File: config.mk
export PLATFORM = asap7
export DESIGN_NAME = full_adder
export DESIGN_NICKNAME = d
export VERILOG_FILES = /design/src/rtl/full_adder.sv
export SDC_FILE = /design/constraint.sdc
export NUM_CORES = 1
export LEC_CHECK = 0
export ABC_AREA = 1
export BUFFER_PORTS_ARGS = -buffer_cell BUFx2_ASAP7_75t_R
export CAP_MARGIN = 20
export CORE_MARGIN = 1.5
export CORE_UTILIZATION = 54
export CORNER = TC
export DETAILED_ROUTE_END_ITERATION = 10
export PLACE_DENSITY = 0.82
export SYNTH_ARGS = -nofsm -noshare
export SYNTH_HDL_FRONTEND = slang
export SYNTH_SLANG_ARGS = --single-unit
File: constraint.sdc
# times in ps, capacitances in fF
create_clock -name clk -period 424 [get_ports clk]
set_clock_uncertainty 20 [all_clocks]
set_input_delay 21.2 -clock clk [delete_from_list [all_inputs] [get_ports clk]]
set_output_delay 21.2 -clock clk [all_outputs]
set_load 2 [all_outputs]
File: src/rtl/full_adder.sv
// WIDTH-bit ripple-carry adder built from 1-bit full-add cells, with an
// optional output register stage and a valid qualifier travelling alongside.
module full_adder #(
    parameter int WIDTH   = 4,
    parameter bit REG_OUT = 1'b1
) (
    input  logic             clk,
    input  logic             rst_n,
    input  logic             in_valid,
    input  logic [WIDTH-1:0] a,
    input  logic [WIDTH-1:0] b,
    input  logic             c,
    output logic [WIDTH-1:0] sum,
    output logic             c_out,
    output logic [WIDTH-1:0] carry,
    output logic             out_valid
);

    logic [WIDTH-1:0] ci_c;
    logic [WIDTH-1:0] s_c;
    logic [WIDTH-1:0] co_c;

    // Ripple chain: each cell's carry-in is the previous cell's carry-out.
    for (genvar i = 0; i < WIDTH; i++) begin : g_cell
        if (i == 0) begin : g_first
            assign ci_c[i] = c;
        end else begin : g_next
            assign ci_c[i] = co_c[i-1];
        end
        assign s_c[i]  = a[i] ^ b[i] ^ ci_c[i];
        assign co_c[i] = (a[i] & b[i]) | (a[i] & ci_c[i]) | (b[i] & ci_c[i]);
    end

    if (REG_OUT) begin : g_reg
        logic [WIDTH-1:0] sum_q, sum_d;
        logic [WIDTH-1:0] carry_q, carry_d;
        logic             vld_q, vld_d;

        // Load only on a qualified cycle so unqualified operands never reach the outputs.
        always_comb begin
            sum_d   = sum_q;
            carry_d = carry_q;
            vld_d   = in_valid;
            if (in_valid) begin
                sum_d   = s_c;
                carry_d = co_c;
            end
        end

        always_ff @(posedge clk or negedge rst_n) begin
            if (!rst_n) begin
                sum_q   <= '0;
                carry_q <= '0;
                vld_q   <= 1'b0;
            end else begin
                sum_q   <= sum_d;
                carry_q <= carry_d;
                vld_q   <= vld_d;
            end
        end

        assign sum       = sum_q;
        assign carry     = carry_q;
        assign c_out     = carry_q[WIDTH-1];
        assign out_valid = vld_q;
    end else begin : g_comb
        assign sum       = s_c;
        assign carry     = co_c;
        assign c_out     = co_c[WIDTH-1];
        assign out_valid = in_valid;
    end

endmodule

==> flow_summary.yaml, run 1 <==
outcome:
  status: "finished clean"
layout:
  fin_nets: 110
  num-fill-cells: 84
  layout_commonest_cell: "BUFx2"
  syn2layout_area_growth_pct: 33.2
  layout-drive-gt1-share_pct: 52.7
  most-common-layout-cells: "BUFx2 (29), NAND2x2 (16), INVx1 (14)"
  n_antenna_cell: 0
global_route:
  track_usage_pct: 4.29
  grt_pass1_wl_microns: 266
  grt_max_degree: 11
  grt_pass1_vias: 621
  gr-total-overflow: 0
setup_path:
  worst-endpoint-required_ps: 424
  critPathCaptureType: "register"
  critical_path.max_fanout: 2
  cp.arrival_ps: 268
  startpoint_type: "input port"
  crit_type: "in -> reg"
detailed_routing:
  route.m4.wl_microns: 12
  wl_per_cell_microns: 1.18
  ant_nets: 0
  routed_wl_microns: 143
  drcViolationCount: 0
  vias_per_cell: 4.40
  dr_wl_m3_microns: 83
  first_pass_iters: 2
  routed.top_layer: "M5"
  vias: 532
  wl_m2_microns: 36
  drt_iter0_drc: 12
synth:
  ys_types: 11
  ys_ff_latch: 9
  synth_cells: 58
  syn-cell-area_sq_um: 8.88
  synth_area_leaders: "DFFASRHQNx1 (38%), NAND2x2 (26%), FAx1 (9.2%)"
  ys_seq_area_share_pct: 38.4
  yosysTopAreaCell: "DFFASRHQNx1"
  yosysTopAreaCellShare_pct: 38.4
  syn_avg_cell_area_sq_um: 0.153
  ys_warn_count: 1
sta:
  holdWs_ps: 6.55
  rsz0062_at_grt: "no"
  worst_pin_slew_ps: 94.2
  setup-violations-final: 0
  slew_violations: 0
  hold_violations: 0
  relSlewSlack_pct: 70.6
  clock.fmax_ghz: 3.73
  finalSetupTns_ps: 0
  finalCritPeriodShare_pct: 63.2
  layout_min_cycle_time_ps: 268
placed_design:
  finalWeightedCongestion: 0.481
  hpwl_microns: 123
  numPortBuffers: 21
clocking:
  cts_root_buf: "BUFx2"
  cts-resized-gates: 0
  cts_tree: "done"
  numCtsBuffers: 3
  htreeDepth: 1
  path_clk_slew_ps: 18
  cts_buffer_depth: 2
  cts.sinks: 9
  clock_latency_ps: 38
power_and_ir_drop:
  finalPower_uw: 73.9
  pwr-share-seq_pct: 35.0
  netSwitchingPower_uw: 28.0
  combPwrFrac_pct: 40.7
  p_clk_share_pct: 24.3
  internal-power_uw: 45.9
  power_density_nw_per_um2: 6250
  p_leak_uw: 0.00697
  switching_share_pct: 37.9
  ir_drop_v: 0.00166
die:
  core_area_sq_um: 15.1
  ios: 22
  dieArea_sq_um: 49.8
  die_y_microns: 7.05
  die_w_microns: 7.05
  fp-row-count: 14
  start_util_pct: 58.8
worst_hold_path:
  hold_class: "in -> async"
job:
  cap_violations: 0
stage by stage:
stage	utilization [%]	setup WS, ps	instance area [sq um]	cells
6_report	78.3	156	11.8	121
5_1_grt	78.3	146	11.8	121
4_1_cts	78.3	154	11.8	121
3_5_place_dp	74.4	111	11.2	113
3_3_place_gp	74.4	117	11.2	113
2_1_floorplan	-	153	9.23	66
cell type report:
| type | instances | area (sq um) | share of cell area, % |
|---|---|---|---|
| Multi-Input combinational cell | 28 | 3.85 | 32.6 |
| Timing Repair Buffer | 25 | 1.82 | 15.4 |
| Inverter | 18 | 1.24 | 10.5 |
| Clock buffer | 4 | 0.292 | 2.47 |
| Sequential cell | 9 | 3.41 | 28.9 |
| Tie cell | 9 | 0.394 | 3.33 |
| Tap cell | 28 | 0.816 | 6.91 |
path summary, 6_finish.rpt:
kind | slack [ps] | end | depth (start not counted) | from
max in group asynchronous | 362 | carry[0]$_DFFE_PN0P_ | 4 | rst_n
max | 156 | sum[3]$_DFFE_PN0P_ | 11 | b[0]
min in group clk | 10 | out_valid$_DFF_PN0_ | 2 | in_valid
max reg2reg | 286 | carry[2]$_DFFE_PN0P_ | 3 | carry[2]$_DFFE_PN0P_
min | 7 | carry[3]$_DFFE_PN0P_ | 4 | rst_n
min reg2reg | 51 | sum[1]$_DFFE_PN0P_ | 3 | sum[1]$_DFFE_PN0P_
cells by family (layout without fill, tap and decap cells):
family / Yosys count / in the layout / share of synthesized area, %
simple gates: 24 / 24 / 34.2
buf+inv: 20 / 47 / 17.7
flops: 9 / 9 / 38.4
fa+ha+maj: 4 / 4 / 9.20
other cells: 1 / 9 / 0.493
power by group through the flow:
stage                     Clock [uW]  Combinational [uW]  Sequential [uW]
after global routing            19.8                31.9             26.0
after floorplan                    0                22.5             26.3
final                           17.9                30.1             25.9
after global placement             0                29.3             26.3
after CTS                       18.5                30.5             25.9
after detailed placement           0                29.8             26.4
cell usage after synthesis:
cell type / instances
INVx3: 1
DFFASRHQNx1: 9
BUFx2: 1
TIEHIx1: 1
CKINVDCx16: 1
NAND2x1: 8
INVx1: 14
FAx1: 4
NAND2x2: 16
INVx2: 2
BUFx12f: 1
sequential cells by signal, indices dropped and copies added (netlist names):
| name | cells |
|---|---|
| out_valid | 1 |
| sum | 4 |
| carry | 4 |
metal layers:
layer / vias to the layer above / GRT usage [%]
M4: 17 / 1.92
M7: - / 0
M6: 0 / 0
M2: 279 / 7.03
M1: 205 / -
M3: 31 / 9.39
M5: 0 / 2.63
critical path, cell delays in order:
cell     delay, ps
BUFx2           18
FAx1            23
INVx1           22
FAx1            25
INVx1           22
FAx1            25
INVx1           23
FAx1            43
INVx1           15
NAND2x1         14
NAND2x2         16
timing repair:
action / 4_1_cts / 5_1_grt
hold buffers: 4 / 0
hold endpoints to repair: 10 / 0
setup buffers: 0 / 0
Power figures use the tool's default switching activity.
==> run 2, diff against run 1 <==
Settings changed: CORE_UTILIZATION 54 to 45, PLACE_DENSITY 0.82 to 0.73.
Clock period 424 ps to 225 ps, I/O delays scaled along.
==> run 2 against run 1 <==
  * The run now ends with setup timing unresolved
  * Utilization decreased by 10 points
  * Critical endpoint unchanged
  * Non-clock buffer count increased by 10
  * Clock-buffer cell count unchanged
  * Setup slack got worse by 180 ps
==> flow_summary.yaml, run 2 (synthesis results as in run 1) <==
outcome:
  status: "complete, but fails checks"
  violations: "setup timing"
global_route:
  grt_pass1_wl_microns: 259
  gr-total-overflow: 0
  track_usage_pct: 3.66
  grt_pass1_vias: 582
  grt_max_degree: 11
placed_design:
  place_inst: 120
  finalWeightedCongestion: 0.472
  hpwl_microns: 122
  numPortBuffers: 21
clocking:
  cts_buffer_depth: 2
  cts_tree: "done"
  path_clk_slew_ps: 18
  cts.sinks: 9
  htreeDepth: 1
  numCtsBuffers: 3
  cts_root_buf: "BUFx2"
  clock_latency_ps: 38
worst_hold_path:
  hold_class: "in -> reg"
layout:
  n_antenna_cell: 0
  syn2layout_area_growth_pct: 47.1
  layout_commonest_cell: "BUFx2"
  finalNonFillerCells: 135
  layout-drive-gt1-share_pct: 57.3
  final_util_pct: 68.3
  most-common-layout-cells: "BUFx2 (32), NAND2x2 (16), INVx1 (14)"
  fin_nets: 120
die:
  dieArea_sq_um: 55.4
  die_y_microns: 7.44
  ios: 22
  start_util_pct: 46.4
  core_area_sq_um: 19.1
  fp-row-count: 16
  die_w_microns: 7.44
sta:
  finalSetupTns_ps: -21.0
  hold_violations: 0
  finalCritPeriodShare_pct: 109
  clock.fmax_ghz: 4.06
  holdWs_ps: 2.70
  setup_slack_ps: -21.0
  layout_min_cycle_time_ps: 246
  setup-violations-final: 1
  slew_violations: 0
  relSlewSlack_pct: 71.2
  rsz0062_at_grt: "yes"
  worst_pin_slew_ps: 92.2
power_and_ir_drop:
  finalPower_uw: 146
  power_density_nw_per_um2: 11200
  ir_drop_v: 0.00357
  p_leak_uw: 0.00840
detailed_routing:
  first_pass_iters: 2
  vias_per_cell: 3.93
  routed.top_layer: "M5"
  route.m4.wl_microns: 9
  routed_wl_microns: 145
  ant_nets: 0
  wl_per_cell_microns: 1.07
  vias: 530
  drcViolationCount: 0
  drt_iter0_drc: 3
  dr_wl_m3_microns: 71
  wl_m2_microns: 45
setup_path:
  cp.arrival_ps: 246
  critPathCaptureType: "register"
  crit_type: "in -> reg"
  startpoint_type: "input port"
  worst-endpoint-required_ps: 225
  critical_path.max_fanout: 2
job:
  cap_violations: 0
-- run 2: cell types whose count changed in the layout (fill, tap and decap cells not counted) --
cell,previous run,this run
BUFx12f,0,1
BUFx2,29,32
BUFx3,0,4
BUFx6f,0,2
-- run 2: metal layers --
metal / up-vias / track usage, %
M1: 225 / -
M2: 263 / 6.28
M3: 28 / 7.39
M4: 14 / 0.941
M5: 0 / 3.39
M6: 0 / 0
M7: - / 0
-- run 2: stage by stage --
step	cell area [sq um]	setup slack, ps
after floorplan	9.23	-36.1
after global placement	11.6	-63.8
after detailed placement	11.6	-70.0
after CTS	13.0	-28.1
after global routing	13.1	-32.6
final	13.1	-21.0
-- run 2: layout make-up --
cell class                      count  area [sq um]
Fill cell                          97          6.07
Multi-Input combinational cell     28          3.85
Sequential cell                     9          3.41
Timing Repair Buffer               35          2.95
Inverter                           18          1.24
Tap cell                           32         0.933
Tie cell                            9         0.394
Clock buffer                        4         0.292
-- run 2: worst max-delay path, stage by stage --
cell and delay [ps]:
BUFx12f 13, FAx1 21, INVx1 20, FAx1 24, INVx1 20, FAx1 25
INVx1 23, FAx1 44, INVx1 15, NAND2x1 14, NAND2x2 13
-- run 2: where the power goes --
| part | internal (uW) | switching (uW) |
|---|---|---|
| registers | 46.1 | 2.62 |
| clock network | 18.0 | 16.1 |
| logic | 27.9 | 35.1 |
-- run 2: repair_timing --
action / 4_1_cts / 5_1_grt
endpoints found under the hold margin: 13 / 1
resized for setup: 9 / 1
hold buffers: 9 / 1
setup buffers: 1 / 0
setup endpoints to repair: 1 / 2
gates cloned: 0 / 0
pin swaps: 5 / 4
-- run 2: final timing paths --
kind | from | to | slack, ps | depth (start not counted)
max in group asynchronous | rst_n | carry[0]$_DFFE_PN0P_ | 157 | 5
max | c | sum[3]$_DFFE_PN0P_ | -21 | 11
min in group asynchronous | rst_n | carry[3]$_DFFE_PN0P_ | 12 | 5
max reg2reg | sum[3]$_DFFE_PN0P_ | sum[3]$_DFFE_PN0P_ | 87 | 3
min reg2reg | sum[1]$_DFFE_PN0P_ | sum[1]$_DFFE_PN0P_ | 51 | 3
min | b[2] | sum[2]$_DFFE_PN0P_ | 3 | 5
==> run 3, diff against run 2 <==
Settings changed: GPL_TIMING_DRIVEN from default to 0, SLEW_MARGIN from default to 5.
==> run 3 against run 2 <==
  * The run still ends with setup timing unresolved
  * Die area is the same
  * Design area increased by 2.8%
  * Largest power group unchanged
  * Combinational power increased by 3%
  * Register-to-register slack improved by 3 ps
  * Setup slack better by 5.6 ps
  * Clock-buffer cell count did not move
  * Final cell count grew 2.2%
  * Sequential share of layout area fell by 0.71 points
==> flow_summary.yaml, run 3 (synthesis results as in run 1) <==
outcome:
  status: "complete, but fails checks"
  violations: "setup timing"
layout:
  most-common-layout-cells: "BUFx2 (35), NAND2x2 (16), INVx1 (14)"
  final_util_pct: 70.2
  layout-drive-gt1-share_pct: 58.5
  layout_commonest_cell: "BUFx2"
  n_antenna_cell: 0
  finalNonFillerCells: 138
  fin_nets: 123
  syn2layout_area_growth_pct: 51.2
  num-fill-cells: 110
  fin_area_sq_um: 13.4
placed_design:
  numPortBuffers: 21
  placed_cell_area_sq_um: 11.7
  hpwl_microns: 114
  finalWeightedCongestion: 0.475
  place_inst: 119
sta:
  relSlewSlack_pct: 87.5
  slew_violations: 0
  setup-violations-final: 1
  finalCritPeriodShare_pct: 107
  clock.fmax_ghz: 4.16
  layout_min_cycle_time_ps: 240
  hold_violations: 0
  worst_pin_slew_ps: 40.0
  setup_slack_ps: -15.4
  rsz0062_at_grt: "yes"
  finalSetupTns_ps: -15.4
global_route:
  grt_max_degree: 10
  gr-total-overflow: 0
  use_m2_pct: 6.72
  grtUsagem3_pct: 7.06
  grt_pass1_vias: 617
  track_usage_pct: 3.51
  gr-usage-m4_pct: 1.16
  busiest_layer: "M3"
  grt_pass1_wl_microns: 262
die:
  die_w_microns: 7.44
  die_y_microns: 7.44
  ios: 22
  start_util_pct: 46.4
  fp-row-count: 16
  dieArea_sq_um: 55.4
  core_area_sq_um: 19.1
detailed_routing:
  vias_per_cell: 4.15
  drcViolationCount: 0
  ant_nets: 0
  routed_wl_microns: 141
  dr_wl_m3_microns: 67
  first_pass_iters: 2
  wl_m2_microns: 51
  wl_per_cell_microns: 1.02
  vias: 573
  drt_iter0_drc: 10
  route.m4.wl_microns: 8
worst_hold_path:
  hold_class: "in -> reg"
  hold_end: "sum[2]$_DFFE_PN0P_"
  worstHoldPathCells: 5
  min-delay-start: "b[2]"
setup_path:
  worstSetupPathDepth: 11
  cp_slowest_stage_delay_ps: 45
  critical_path.max_fanout: 2
  worst-endpoint-required_ps: 226
  r2r_end: "sum[1]$_DFFE_PN0P_"
  cp_top_family: "adder cells"
  r2r_cells: 3
  path_buf_inv: 5
  r2r_slack_ps: 90
  crit_type: "in -> reg"
  startpoint_type: "input port"
  cp.arrival_ps: 242
  crit_chain: "BUFx12f, FAx1, INVx1, FAx1, INVx1, FAx1, INVx1, FAx1, INVx1, NAND2x1, NAND2x2"
  slowest_stage: "FAx1"
  worstReg2RegStart: "sum[1]$_DFFE_PN0P_"
  critPathCaptureType: "register"
clocking:
  cts_tree: "done"
  cts_root_buf: "BUFx2"
  cts_buffer_depth: 2
  cts.sinks: 9
  path_clk_slew_ps: 20
  htreeDepth: 1
  numCtsBuffers: 3
  clock_latency_ps: 38
power_and_ir_drop:
  power_density_nw_per_um2: 11100
  p_leak_uw: 0.00885
  ir_drop_v: 0.00406
job:
  cap_violations: 0
run 3: cell count changes in the layout (fill, tap and decap cells not counted), sizes merged:
| cell | previous run | this run |
|---|---|---|
| BUF | 39 | 42 |
run 3: area by class of cell:
class / count / area [sq um] / share of cell area [%]
Buffer: 2 / 0.335 / 2.50
Clock buffer: 4 / 0.292 / 2.17
Inverter: 18 / 1.24 / 9.23
Multi-Input combinational cell: 28 / 3.85 / 28.7
Sequential cell: 9 / 3.41 / 25.4
Tap cell: 32 / 0.933 / 6.95
Tie cell: 9 / 0.394 / 2.93
Timing Repair Buffer: 36 / 2.97 / 22.1
run 3: worst reg2reg max path, delay by kind of cell (launching register included):
family | cells | stage delay (ps)
DFF | 1 | 65
and+or+nand+nor | 2 | 20
buffers and inverters | 1 | 14
run 3: worst max-delay path by stage:
stage / to / startpoint
4_1_cts: sum[3]$_DFFE_PN0P_ / c
2_1_floorplan: sum[3]$_DFFE_PN0P_ / b[0]
3_3_place_gp: sum[3]$_DFFE_PN0P_ / b[0]
6_report: sum[3]$_DFFE_PN0P_ / c
5_1_grt: sum[3]$_DFFE_PN0P_ / c
3_5_place_dp: sum[3]$_DFFE_PN0P_ / b[0]
run 3: layer usage:
| metal | vias up | part of all wire [%] |
|---|---|---|
| M7 | - | 0 |
| M6 | 0 | 0 |
| M5 | 0 | 9.2 |
| M4 | 14 | 5.7 |
| M3 | 24 | 48 |
| M2 | 304 | 36 |
| M1 | 231 | - |
run 3: timing repair:
item / 4_1_cts / 5_1_grt
hold endpoints to repair: 14 / 1
hold buffers: 10 / 2
setup endpoints to repair: 2 / 2
resized for setup: 9 / 0
pin swaps: 6 / 4
setup buffers: 3 / 0
run 3: stage by stage:
stage                     hold WS (ps)  total power [uW]  worst slack [ps]
after CTS                         1.04               149             -19.9
after global routing              4.60               155             -29.9
after global placement           -6.99               107             -67.2
after detailed placement         -6.77               107             -70.5
final                             1.97               149             -15.4
after floorplan                  -29.9              91.9             -36.1
run 3: power breakdown:
| part | internal (uW) | switching, uW |
|---|---|---|
| clock network | 18.0 | 17.4 |
| logic | 29.3 | 35.4 |
| registers | 46.1 | 2.50 |
| total | 93.4 | 55.2 |
